[src/rtl/ripple_count_sampler.sv]
// Samples an asynchronous ripple-counter value, accepts it only after it has stayed stable,
// and counts the wraps of the accepted value.
module ripple_count_sampler #(
  parameter int unsigned WIDTH         = 4,
  parameter int unsigned STABLE_CYCLES = 2,
  parameter int unsigned WRAP_WIDTH    = 8
) (
  input  logic                  i_clk,
  input  logic                  i_rst_n,
  input  logic                  i_enable,
  input  logic [WIDTH-1:0]      i_count_in,
  input  logic                  i_clear_wrap,
  output logic [WIDTH-1:0]      o_count_out,
  output logic                  o_count_valid,
  output logic                  o_wrap_pulse,
  output logic [WRAP_WIDTH-1:0] o_wrap_count,
  output logic                  o_wrap_sat
);

  localparam int unsigned STAB_W = $clog2(STABLE_CYCLES + 1);

  typedef enum logic {IDLE = 1'b0, SETTLE = 1'b1} state_t;

  logic [WIDTH-1:0]      r_sync1;
  logic [WIDTH-1:0]      r_sync2;
  logic [WIDTH-1:0]      r_cand;
  logic [WIDTH-1:0]      r_count;
  logic [STAB_W-1:0]     r_stab;
  state_t                r_state;
  logic                  r_valid;
  logic                  r_wrap;
  logic [WRAP_WIDTH-1:0] r_wrap_cnt;
  logic                  r_wrap_sat;

  logic                  w_match;
  logic                  w_stab_done;
  logic                  w_accept;
  logic                  w_new;
  logic                  w_wrap;
  logic [WRAP_WIDTH-1:0] w_wrap_next;

  // Two-flop synchronizer, always running so it is warm when enable rises.
  always_ff @(posedge i_clk or negedge i_rst_n) begin
    if (!i_rst_n) begin
      r_sync1 <= '0;
      r_sync2 <= '0;
    end else begin
      r_sync1 <= i_count_in;
      r_sync2 <= r_sync1;
    end
  end

  // The confirming sample that brings stab up to STABLE_CYCLES is the accepting edge.
  always_comb begin
    w_match     = (r_sync2 == r_cand);
    w_stab_done = (r_stab == STAB_W'(STABLE_CYCLES - 1));
    w_accept    = i_enable && (r_state == SETTLE) && w_match && w_stab_done;
    w_new       = w_accept && (r_cand != r_count);
    w_wrap      = w_new && (r_cand < r_count);
    w_wrap_next = r_wrap_cnt;
    if (w_wrap && !(&r_wrap_cnt)) begin
      w_wrap_next = r_wrap_cnt + WRAP_WIDTH'(1);
    end
  end

  always_ff @(posedge i_clk or negedge i_rst_n) begin
    if (!i_rst_n) begin
      r_state <= IDLE;
      r_cand  <= '0;
      r_stab  <= '0;
      r_count <= '0;
      r_valid <= 1'b0;
      r_wrap  <= 1'b0;
    end else begin
      r_valid <= 1'b0;
      r_wrap  <= 1'b0;
      if (i_enable) begin
        if (!w_match) begin
          r_cand  <= r_sync2;
          r_stab  <= '0;
          r_state <= SETTLE;
        end else if (r_state == SETTLE) begin
          if (w_stab_done) begin
            r_state <= IDLE;
            r_stab  <= '0;
            if (w_new) begin
              r_count <= r_cand;
              r_valid <= 1'b1;
            end
            r_wrap <= w_wrap;
          end else begin
            r_stab <= r_stab + STAB_W'(1);
          end
        end
      end
    end
  end

  // Saturating wrap counter; a clear takes priority over a coincident wrap.
  always_ff @(posedge i_clk or negedge i_rst_n) begin
    if (!i_rst_n) begin
      r_wrap_cnt <= '0;
      r_wrap_sat <= 1'b0;
    end else if (i_clear_wrap) begin
      r_wrap_cnt <= '0;
      r_wrap_sat <= 1'b0;
    end else begin
      r_wrap_cnt <= w_wrap_next;
      r_wrap_sat <= &w_wrap_next;
    end
  end

  assign o_count_out   = r_count;
  assign o_count_valid = r_valid;
  assign o_wrap_pulse  = r_wrap;
  assign o_wrap_count  = r_wrap_cnt;
  assign o_wrap_sat    = r_wrap_sat;

endmodule

[config.mk]
export PLATFORM = asap7
export DESIGN_NAME = ripple_count_sampler
export DESIGN_NICKNAME = d
export VERILOG_FILES = /design/src/rtl/ripple_count_sampler.sv
export SDC_FILE = /design/constraint.sdc
export NUM_CORES = 1
export LEC_CHECK = 0
export ABC_AREA = 1
export BUFFER_PORTS_ARGS = -buffer_cell BUFx2_ASAP7_75t_R
export CORE_MARGIN = 3
export CORE_UTILIZATION = 58
export CORNER = BC
export CTS_CLUSTER_SIZE = 28
export DETAILED_ROUTE_END_ITERATION = 8
export PLACE_DENSITY = 0.81
export SYNTH_ARGS = -nofsm -noshare
export SYNTH_HDL_FRONTEND = slang
export SYNTH_SLANG_ARGS = --single-unit
[constraint.sdc]
# times in ps, capacitances in fF
create_clock -name i_clk -period 290 [get_ports i_clk]
set_input_delay 58 -clock i_clk [delete_from_list [all_inputs] [get_ports i_clk]]
set_output_delay 58 -clock i_clk [all_outputs]
set_load 1 [all_outputs]
[asap7_excerpts/config.mk]
# From asap7/config.mk (excerpt)
# A value set with ?= is a default, which the design's own settings replace.
export DONT_USE_CELLS          = *x1p*_ASAP7* *xp*_ASAP7*
export DONT_USE_CELLS          += SDF* ICG*
export PLACE_DENSITY ?= 0.60
export MIN_ROUTING_LAYER       ?= M2
export MIN_CLK_ROUTING_LAYER   ?= M4
export MAX_ROUTING_LAYER       ?= M7
[asap7_excerpts/tech.lef]
# From asap7/lef/asap7_tech_1x_201209.lef (excerpt)
LAYER M2
  TYPE ROUTING ;
  DIRECTION HORIZONTAL ;
  WIDTH 0.018 ;
  PITCH 0.045 0.036 ;
END M2
LAYER M3
  TYPE ROUTING ;
  DIRECTION VERTICAL ;
  PITCH 0.036 ;
  WIDTH 0.018 ;
END M3
LAYER M4
  TYPE ROUTING ;
  DIRECTION HORIZONTAL ;
  PITCH 0.048 ;
  WIDTH 0.024 ;
END M4
LAYER M5
  TYPE ROUTING ;
  DIRECTION VERTICAL ;
  PITCH 0.048 ;
  WIDTH 0.024 ;
END M5
LAYER M6
  TYPE ROUTING ;
  DIRECTION HORIZONTAL ;
  PITCH 0.064 ;
  WIDTH 0.032 ;
END M6
LAYER M7
  TYPE ROUTING ;
  DIRECTION VERTICAL ;
  PITCH 0.064 ;
  WIDTH 0.032 ;
  TYPE ROUTING ;
  DIRECTION VERTICAL ;
END M7
# From asap7/lef/asap7sc7p5t_28_R_1x_220121a.lef (excerpt)
SITE asap7sc7p5t
  CLASS CORE ;
  SIZE 0.054 BY 0.270 ;
END asap7sc7p5t
[asap7_excerpts/setRC.tcl]
# From asap7/setRC.tcl (excerpt)
# Resistance in kohm and capacitance in fF, per um of wire. Final timing uses extracted values instead.
set_layer_rc -layer M2 -resistance 4.62311E-02 -capacitance 1.84542E-01
set_layer_rc -layer M3 -resistance 3.63251E-02 -capacitance 1.53955E-01
set_layer_rc -layer M4 -resistance 2.03083E-02 -capacitance 1.89434E-01
set_layer_rc -layer M5 -resistance 1.93005E-02 -capacitance 1.71593E-01
set_layer_rc -layer M6 -resistance 1.18619E-02 -capacitance 1.76146E-01
set_layer_rc -layer M7 -resistance 1.25311E-02 -capacitance 1.47030E-01
set_wire_rc -signal -resistance 3.23151E-02 -capacitance 1.73323E-01
set_wire_rc -clock -resistance 5.13971E-02 -capacitance 1.44549E-01
[asap7_excerpts/cells.lib]
/* Parts of the Liberty data used for synthesis and timing (excerpt, values as in the source). It
   holds, for a selection of cell families, the type with the most total area after synthesis (run
   1). Some cells of the worst setup path after synthesis (run 1) are included. Delay tables are
   given for some arcs of that path. Units and nominal conditions, the same in each file, are given
   once. Everything else is left out. */
/* asap7/lib/NLDM/asap7sc7p5t_INVBUF_RVT_FF_nldm_220122.lib.gz */
library (asap7sc7p5t_INVBUF_RVT_FF_nldm_211120) {
  delay_model : table_lookup;
  capacitive_load_unit (1,ff);
  leakage_power_unit : "1pW";
  time_unit : "1ps";
  voltage_unit : "1V";
  input_threshold_pct_fall : 50;
  input_threshold_pct_rise : 50;
  nom_temperature : 0;
  nom_voltage : 0.77;
  output_threshold_pct_fall : 50;
  output_threshold_pct_rise : 50;
  slew_lower_threshold_pct_fall : 10;
  slew_lower_threshold_pct_rise : 10;
  slew_upper_threshold_pct_fall : 90;
  slew_upper_threshold_pct_rise : 90;
  operating_conditions (PVT_0P77V_0C) {
    process : 1;
    temperature : 0;
    voltage : 0.77;
  }
  cell (INVx1_ASAP7_75t_R) {
    area : 0.04374;
    leakage_power () {
      value : 32.6162;
    }
    pin (Y) {
      direction : output;
      function : "!A";
    }
    pin (A) {
      direction : input;
      capacitance : 0.683716;
    }
  }
}
/* asap7/lib/NLDM/asap7sc7p5t_OA_RVT_FF_nldm_211120.lib.gz */
library (asap7sc7p5t_OA_RVT_FF_nldm_211120) {
  lu_table_template (delay_template_7x7_x1) {
    variable_1 : input_net_transition;
    variable_2 : total_output_net_capacitance;
  }
  cell (OAI21x1_ASAP7_75t_R) {
    area : 0.11664;
    pin (Y) {
      direction : output;
      function : "(!A1 * !A2) + (!B)";
      timing () {
        related_pin : "A1";
        timing_sense : negative_unate;
        timing_type : combinational;
        cell_rise (delay_template_7x7_x1) {
          index_1 ("5, 10, 20, 40, 80, 160, 320");
          index_2 ("0.72, 1.44, 2.88, 5.76, 11.52, 23.04, 46.08");
          values ( \
            "7.6241, 9.54004, 13.247, 20.5936, 35.1885, 64.3767, 122.719", \
            "9.12952, 11.0154, 14.7337, 22.0504, 36.7651, 65.9289, 124.215", \
            "11.6419, 13.9745, 17.9575, 25.3339, 39.8842, 68.9281, 127.262", \
            "15.0582, 18.0923, 23.2044, 31.831, 46.4458, 75.3441, 133.735", \
            "19.9028, 23.8258, 30.5066, 41.588, 58.9753, 88.3953, 146.111", \
            "27.3357, 32.2726, 40.6349, 55.1452, 78.124, 113.971, 172.629", \
            "39.0794, 45.3435, 56.0742, 74.0835, 104.022, 150.002, 223.298" \
          );
        }
      }
    }
    pin (A1) {
      direction : input;
      capacitance : 1.23921;
    }
    pin (A2) {
      direction : input;
      capacitance : 1.07892;
    }
    pin (B) {
      direction : input;
      capacitance : 1.37889;
    }
  }
}
/* asap7/lib/NLDM/asap7sc7p5t_SIMPLE_RVT_FF_nldm_211120.lib.gz */
library (asap7sc7p5t_SIMPLE_RVT_FF_nldm_250407) {
  lu_table_template (delay_template_7x7) {
    variable_1 : input_net_transition;
    variable_2 : total_output_net_capacitance;
  }
  cell (NAND2x1_ASAP7_75t_R) {
    area : 0.08748;
    cell_leakage_power : 73.0228;
    leakage_power () {
      value : 73.0228;
    }
    pin (Y) {
      direction : output;
      function : "(!A) + (!B)";
    }
    pin (A) {
      direction : input;
      capacitance : 1.07898;
    }
    pin (B) {
      direction : input;
      capacitance : 1.08055;
    }
  }
  cell (NAND2x2_ASAP7_75t_R) {
    area : 0.1458;
    pin (Y) {
      direction : output;
      function : "(!A) + (!B)";
      timing () {
        related_pin : "A";
        timing_sense : negative_unate;
        timing_type : combinational;
        cell_rise (delay_template_7x7) {
          index_1 ("5, 10, 20, 40, 80, 160, 320");
          index_2 ("1.44, 2.88, 5.76, 11.52, 23.04, 46.08, 92.16");
          values ( \
            "7.70223, 9.71987, 13.6363, 21.3366, 36.6264, 67.135, 128.084", \
            "9.34862, 11.3785, 15.3199, 23.0438, 38.3531, 68.8662, 129.848", \
            "12.2252, 14.6549, 18.7669, 26.515, 41.8539, 72.3806, 133.367", \
            "16.3774, 19.5022, 24.8643, 33.517, 48.88, 79.4439, 140.475", \
            "22.4811, 26.5498, 33.5988, 44.9362, 62.9085, 93.5507, 154.657", \
            "31.7285, 37.1278, 46.3945, 61.2255, 84.9883, 121.485, 183.076", \
            "46.8582, 53.7978, 65.5195, 85.1937, 116.415, 164.683, 238.864" \
          );
        }
      }
    }
    pin (A) {
      direction : input;
      capacitance : 2.09909;
    }
    pin (B) {
      direction : input;
      capacitance : 2.22176;
    }
  }
  cell (NOR2x1_ASAP7_75t_R) {
    area : 0.08748;
    cell_leakage_power : 45.8729;
    leakage_power () {
      value : 45.8729;
    }
    pin (Y) {
      direction : output;
      function : "(!A * !B)";
    }
    pin (A) {
      direction : input;
      capacitance : 1.08944;
    }
    pin (B) {
      direction : input;
      capacitance : 1.10419;
    }
  }
  cell (XOR2x2_ASAP7_75t_R) {
    area : 0.16038;
    cell_leakage_power : 157.72;
    leakage_power () {
      value : 157.72;
    }
    pin (Y) {
      direction : output;
      function : "(A * !B) + (!A * B)";
    }
    pin (A) {
      direction : input;
      capacitance : 0.995826;
    }
    pin (B) {
      direction : input;
      capacitance : 1.08174;
    }
  }
}
/* asap7/lib/NLDM/asap7sc7p5t_SEQ_RVT_FF_nldm_220123.lib */
library (asap7sc7p5t_SEQ_RVT_FF_nldm_220123) {
  cell (DFFASRHQNx1_ASAP7_75t_R) {
    area : 0.37908;
    leakage_power () {
      value : 190.671;
    }
    pin (QN) {
      direction : output;
      function : "IQN";
    }
    pin (CLK) {
      direction : input;
      capacitance : 0.503152;
    }
    pin (D) {
      direction : input;
      capacitance : 0.623429;
    }
    pin (RESETN) {
      direction : input;
      capacitance : 0.802909;
    }
    pin (SETN) {
      direction : input;
      capacitance : 1.16446;
    }
    ff (IQN,IQNN) {
      clear : "!SETN";
      clocked_on : "CLK";
      next_state : "!D";
      preset : "!RESETN";
    }
  }
}
# == Cells and area after synthesis (run 1), for the excerpt's cell types ==
# synth_cell_usage
lib_cell,count,area_um2
DFFASRHQNx1,30,11.372
NOR2x1,28,2.449
NAND2x1,20,1.750
XOR2x2,9,1.443
INVx1,30,1.312
OAI21x1,8,0.933
NAND2x2,3,0.437
types not in the excerpt (18),51,6.284
total,179,25.982

# == Worst setup path after synthesis (run 1), arc by arc ==
# OpenSTA, ideal clock, no wires.
# synth_path_start
path_kind,register to register
launch_clock_arrival_ps,0.0
# synth_arcs
lib_cell,pins,edges,input_transition_ps,fanout,output_load_fF,cell_delay_ps
DFFASRHQNx1,CLK -> QN,rise -> rise,0.0,4,5.37,53.1
NOR2x2,B -> Y,rise -> fall,41.6,3,3.64,16.3
NAND2x2,A -> Y,fall -> rise,19.4,2,3.15,14.8
NOR2x2,B -> Y,rise -> fall,17.0,3,2.69,10.5
AND3x4,A -> Y,fall -> fall,17.0,2,2.91,21.0
NAND2x2,B -> Y,fall -> rise,8.9,7,9.30,18.5
INVx3,A -> Y,rise -> fall,34.3,5,7.01,15.3
OAI21x1,A1 -> Y,fall -> rise,19.1,1,1.08,12.6
NAND2x1,A -> Y,rise -> fall,15.3,2,2.19,10.6
NOR2x1,A -> Y,fall -> rise,15.0,1,2.22,13.2
NAND2x2,B -> Y,rise -> fall,17.9,1,2.22,8.6
NOR2x2,B -> Y,fall -> rise,11.0,1,0.62,6.4
# synth_capture
arrival_time_ps,201.0
t_required_ps,275.3
setup_slack_ps,74.3

==> flow_summary.yaml, run 1 <==
floorplanning:
  die_h_um: 12.7
  ios: 23
  die-area_sq_um: 161
  initial_utilization_pct: 63.0
  die_w_um: 12.7
  core.rowCount: 23
  fp.coreArea_sq_um: 41.2
synth:
  synth_seq_area_share_pct: 43.8
  ys_ff_latch: 30
  yosys.area_share.xor_xnor_pct: 7.46
  synth_compound_area_share_pct: 11.3
  syn_avg_cell_area_sq_um: 0.145
  yosys_warnings: 1
  netlist_area_sq_um: 26.0
  synth_cell_types: 25
  synthAdderAreaFrac_pct: 0
  synth_top_area_cell: "DFFASRHQNx1"
  synthTopCellsByArea: "DFFASRHQNx1, NOR2x1, NAND2x1"
  synth_top_area_share_pct: 43.8
  synth_comb_area_leader: "simple AND/OR/NAND/NOR gates"
  syn_inst: 179
  synthSimpleGateAreaFrac_pct: 30.2
routing:
  drt_iter0_drc: 32
  vias_per_cell: 5.59
  wl_m2_um: 168
  wl_m4_um: 48
  drcViolationCount: 0
  wl_um: 440
  wire_per_inst_um: 1.56
  ant_nets: 0
  via_count: 1575
  drt_pre_antenna_iters: 2
  wl_m3_um: 211
timing:
  finalCritPeriodShare_pct: 82.1
  hold_slack_ps: 15.8
  setup_tns_ps: 0
  finClkSkew_ps: 3.18
  rsz0062_at_grt: "false"
  setup_viol: 0
  slew_headroom_pct: 70.1
  finalCriticalPeriod_ps: 238
  finalHoldViolations: 0
  slew_viol_final: 0
  max_freq_mhz: 4200
  tightest_slew_ps: 95.7
min_path:
  hp-class: "in2reg"
  hp-start: "i_count_in[3]"
  hold_end: "r_sync1[3]$_DFF_PN0_"
  hold_depth: 1
clock_network:
  clk_pin_slew_ps: 24
  cts_root_buffer: "BUFx2"
  cts_buffers: 5
  cts_tree: "built"
  holdBufCountCts: 0
  cts_setup_buffers: 0
  htreeDepth: 2
  insertion_delay_ps: 38
  cts.sink_count: 30
  cts.path.max_buffers: 2
  post_cts_resized: 0
global_route:
  grt_pass1_vias: 1523
  gr-total-overflow: 0
  grt_use_m2_pct: 7.31
  grt_max_degree: 31
  grtUsageTotal_pct: 3.47
  busiest_layer: "M2"
  grt.m3_usage_pct: 6.65
  m4_usage_pct: 1.93
  grt_pass1_wl_um: 725
cells_and_area:
  n_fill_cell: 215
  diodes: 0
  areaGrowthSynthToFinish_pct: 17.7
  layout.nets: 243
  drive_gt1_share_pct: 28.0
pwr:
  peakVddDrop_mv: 5.67
  pwr_density_cell_nw_per_um2: 14200
  p_leak_nw: 14.4
placement:
  gp_congestion: 0.507
  port_buffers: 22
  dp_hpwl_um: 371
critical_path:
  r2r-end: "o_wrap_sat$_DFF_PN0_"
  end_kind: "flop"
  crit_required_ps: 315
  cp_max_fo: 7
  r2r_cells: 11
  rr_startpoint: "o_wrap_count[0]$_DFF_PN0_"
  cp_data_arrival_time_ps: 263
  startpoint_type: "flop"
  crit_type: "reg2reg"
  r2r_slack_ps: 52
flow_run:
  maxCapViolations: 0
run_status:
  status: "finished clean"
cell families after synthesis:
logic type / after synthesis
xor gates and xnor gates: 12
other: 1
DFF: 30
buffers and inverters: 37
AOI/OAI and AO/OA: 27
and+or+nand+nor: 72
flip-flops by register name (all words and copies together) (netlist names):
name and flops:
o_count_out 4, r_sync2 4, o_wrap_pulse 1, o_wrap_sat 1, r_stab 2, o_count_valid 1, r_cand 4, r_state 1
o_wrap_count 8, r_sync1 4
cells in the final DEF, fill, tap and decap left out, drive strengths merged:
master,n
OA21,2
AOI21,5
NAND3,7
NOR2,35
AND2,5
BUF,27
DFFASRHQN,30
XNOR2,2
AOI221,1
AO21,10
OAI21,8
INV,38
TIEHI,30
XOR2,10
AND3,1
AOI22,1
NOR3,1
NAND2,23
worst max-delay path by stage:
stage                                    startpoint  depth (start not counted)                   end
after floorplan           o_wrap_count[0]$_DFF_PN0_                         11  o_wrap_sat$_DFF_PN0_
after global placement                     i_enable                         10  o_wrap_sat$_DFF_PN0_
after detailed placement                   i_enable                         10  o_wrap_sat$_DFF_PN0_
after CTS                 o_wrap_count[0]$_DFF_PN0_                         11  o_wrap_sat$_DFF_PN0_
after global routing      o_wrap_count[0]$_DFF_PN0_                         11  o_wrap_sat$_DFF_PN0_
final                     o_wrap_count[0]$_DFF_PN0_                         11  o_wrap_sat$_DFF_PN0_
critical path: stages (launching register included):
cell	delay, ps
DFFASRHQNx1	61
NOR2x2	17
NAND2x2	16
NOR2x2	12
AND3x4	22
NAND2x2	19
INVx3	16
OAI21x1	14
NAND2x1	13
NOR2x1	15
NAND2x2	9
NOR2x2	7
per-layer routing:
layer	share of wire [%]	vias to the layer above
M7	0	-
M6	0	0
M5	2.5	0
M4	11	16
M3	48	75
M2	38	869
M1	-	615
report_power, final:
group          internal (W)  total [W]  switching, W  leakage (nW)
Sequential         0.000137   0.000167     0.0000292          3.34
Combinational     0.0000787   0.000178     0.0000996          10.6
Clock             0.0000295  0.0000901     0.0000606         0.397
cells in the mapped netlist:
cell         number
AOI22x1           1
NOR2x1           28
NOR3x2            1
INVx2             4
AOI221x1          1
INVx1            30
NOR2x2            7
XOR2x2            9
NAND2x2           3
NAND2x1          20
AOI21x1           5
BUFx6f            1
TIEHIx1           1
AND3x4            1
AO21x1           10
AND2x2            5
OAI21x1           8
OA21x2            2
XNOR2x2           2
BUFx2             1
XOR2x1            1
DFFASRHQNx1      30
NAND3x1           6
NAND3x2           1
INVx3             1
through the flow:
step	std cells	cell area [sq um]	worst slack, ps	util (%)	total power [W]
final	282	30.6	52.0	74.2	0.000435
after global routing	282	30.6	44.7	74.2	0.000453
after CTS	282	30.6	53.5	74.2	0.000437
after detailed placement	274	30.0	57.2	72.7	0.000350
after global placement	274	30.0	62.1	72.7	0.000346
after floorplan	208	27.3	74.3	-	0.000321
cell type report:
type,count,area [sq um],share of cell area [%]
sequential,30,11.4,37.2
inverter,35,1.62,5.29
clock buffer,5,0.365,1.19
tap,46,1.34,4.39
multi-input combinational,111,12.7,41.6
timing repair buffer,22,1.60,5.24
tie,30,1.31,4.29
clock inverter,3,0.248,0.810
No activity file was read; power rests on OpenSTA's default activity.
==> inputs of run 2 (changes only) <==
- ABC_AREA: 1 -> 0
- CORE_UTILIZATION: 58 -> 52
- PLACE_DENSITY: 0.81 -> 0.77
- clock period: 290 -> 204 ps (I/O delays scaled with it)
==> run 2 against run 1 <==
  * The run now ends with negative setup slack unresolved
  * Largest power group is now sequential cells
  * Clock skew increased by 0.24 ps
  * Final cell count decreased by 1.4%
  * Worst setup slack got worse by 76 ps
==> flow_summary.yaml, run 2 <==
run_status:
  status: "finished, violations left"
  violations: "negative setup slack"
clock_network:
  clk_pin_slew_ps: 22
  cts_buffers: 5
  insertion_delay_ps: 37
  cts.path.max_buffers: 2
  cts.sink_count: 30
  cts_root_buffer: "BUFx2"
  cts_tree: "built"
  htreeDepth: 2
global_route:
  grtUsageTotal_pct: 3.47
  grt_max_degree: 31
  grt_pass1_vias: 1481
  grt_pass1_wl_um: 726
  gr-total-overflow: 0
critical_path:
  crit_chain: "BUFx3, XNOR2x2, AND4x1, OR3x2, INVx3, BUFx3, AND5x2, AO21x1, OA211x2"
  cp_max_fo: 4
  crit_required_ps: 227
  crit_top_cell: "BUFx3"
  slowest_stage: "DFFASRHQNx1"
  cp_data_arrival_time_ps: 251
  end_kind: "flop"
  startpoint_type: "flop"
  crit_type: "reg2reg"
  path_buf_inv: 3
  cp_top_family: "simple AND/OR/NAND/NOR gates"
  slowest_delay_ps: 50
floorplanning:
  die_w_um: 12.6
  die-area_sq_um: 158
  die_h_um: 12.6
  initial_utilization_pct: 55.5
  ios: 23
  core.rowCount: 23
  fp.coreArea_sq_um: 40.6
cells_and_area:
  final_area_sq_um: 30.2
  mostFrequentLayoutCells: "BUFx2, DFFASRHQNx1, TIEHIx1"
  layout.nets: 239
  diodes: 0
  areaGrowthSynthToFinish_pct: 34.1
  largest_register_ffs: 8
  drive_gt1_share_pct: 42.2
  final_common_cell: "BUFx2"
synth:
  synth_seq_area_share_pct: 50.5
  ys_ff_latch: 30
  synthTopCellsByArea: "DFFASRHQNx1, INVx1, NAND2x1"
  synth_cell_types: 32
  synth.most_common_cell: "DFFASRHQNx1"
  syn_avg_cell_area_sq_um: 0.156
  netlist_area_sq_um: 22.5
  synth_compound_area_share_pct: 13.5
  synth_top_area_cell: "DFFASRHQNx1"
  synth_comb_area_leader: "simple AND/OR/NAND/NOR gates"
  synthSimpleGateAreaFrac_pct: 18.3
  yosys_warnings: 1
  synthAdderAreaFrac_pct: 1.17
  synth_top_area_share_pct: 50.5
  syn_inst: 144
  ys.flop_type: "DFFASRHQNx1"
  yosys.area_share.xor_xnor_pct: 6.54
  synth_commonest_cells: "DFFASRHQNx1, INVx1, NAND2x1"
  async_flop_share_pct: 100
timing:
  finClkSkew_ps: 3.42
  slew_viol_final: 0
  setup_tns_ps: -162
  finalCriticalPeriod_ps: 228
  finalHoldViolations: 0
  layout_setup_ws_ps: -24.3
  setup_viol: 9
  slew_headroom_pct: 70.5
  finalCritPeriodShare_pct: 112
  hold_slack_ps: 11.4
  tightest_slew_ps: 94.3
  max_freq_mhz: 4380
  rsz0062_at_grt: "true"
placement:
  dp_hpwl_um: 362
  pre_cts_ws_ps: -22.9
  port_buffers: 22
  gp_congestion: 0.498
  place_area_sq_um: 28.4
routing:
  drcViolationCount: 0
  drt_pre_antenna_iters: 2
  vias_per_cell: 5.72
  wire_per_inst_um: 1.64
  drt_iter0_drc: 12
  wl_um: 456
  via_count: 1589
  ant_nets: 0
min_path:
  hp-class: "in2reg"
pwr:
  fin_total_pwr_w: 0.000567
  pwr_density_cell_nw_per_um2: 18800
  peakVddDrop_mv: 5.71
  p_leak_nw: 16.0
flow_run:
  maxCapViolations: 0
## run 2: worst reg2reg max path: stages (launching register included)
cell and delay, ps:
DFFASRHQNx1 50, BUFx3 18, XNOR2x2 26, AND4x1 14, OR3x2 27, INVx3 9, BUFx3 14, AND5x2 25
AO21x1 14, OA211x2 19
## run 2: final timing paths
check / from / end / slack [ps] / cells after the start
min: i_clear_wrap / o_wrap_count[6]$_DFF_PN0_ / 11 / 2
min reg2reg: r_sync1[1]$_DFF_PN0_ / r_sync2[1]$_DFF_PN0_ / 32 / 1
min in group asynchronous: i_rst_n / o_count_out[2]$_DFFE_PN0P_ / 15 / 1
max reg2reg: r_cand[2]$_DFFE_PN0P_ / o_wrap_count[3]$_DFF_PN0_ / -24 / 9
max: r_cand[2]$_DFFE_PN0P_ / o_wrap_count[3]$_DFF_PN0_ / -24 / 9
max in group asynchronous: i_rst_n / o_wrap_count[0]$_DFF_PN0_ / 166 / 1
## run 2: what timing repair did
action | CTS | global route
setup buffers | 4 | 1
hold buffers | 0 | 4
resized for setup | 5 | 1
endpoints found under the hold margin | 0 | 4
pin swaps | 8 | 2
setup endpoints to repair | 9 | 9
## run 2: power by group
group	total, W	leakage (nW)	switching, W	internal [W]
Sequential	0.000203	3.36	0.0000168	0.000186
Combinational	0.000196	12.0	0.0000872	0.000109
Clock	0.000168	0.641	0.0000741	0.0000939
## run 2: through the flow
step / util (%) / instances
final: 74.4 / 278
after CTS: 73.7 / 274
after global placement: 70.0 / 262
after detailed placement: 70.0 / 262
after global routing: 74.4 / 278
after floorplan: - / 173
## run 2: layout make-up
class                      count  area, sq um
multi-input combinational     79         9.24
clock buffer                   8        0.846
sequential                    30         11.4
timing repair buffer          58         4.87
tap                           46         1.34
fill                         190         10.4
inverter                      27         1.21
tie                           30         1.31
## run 2: cell families after synthesis
logic type | count (synthesis)
AO/OA/AOI/OAI | 26
XOR/XNOR | 9
adder cells (fa/ha/maj) | 2
buffers and inverters | 34
flip-flops | 30
other | 1
AND/OR/NAND/NOR | 42
## run 2: per-layer routing
metal / vias up / wire length [um] / global-route usage (%)
M1: 610 / - / -
M2: 884 / 156 / 6.40
M3: 78 / 250 / 7.70
M4: 17 / 40 / 1.86
M5: 0 / 9 / 0.748
M6: 0 / 0 / 0
M7: - / 0 / 0
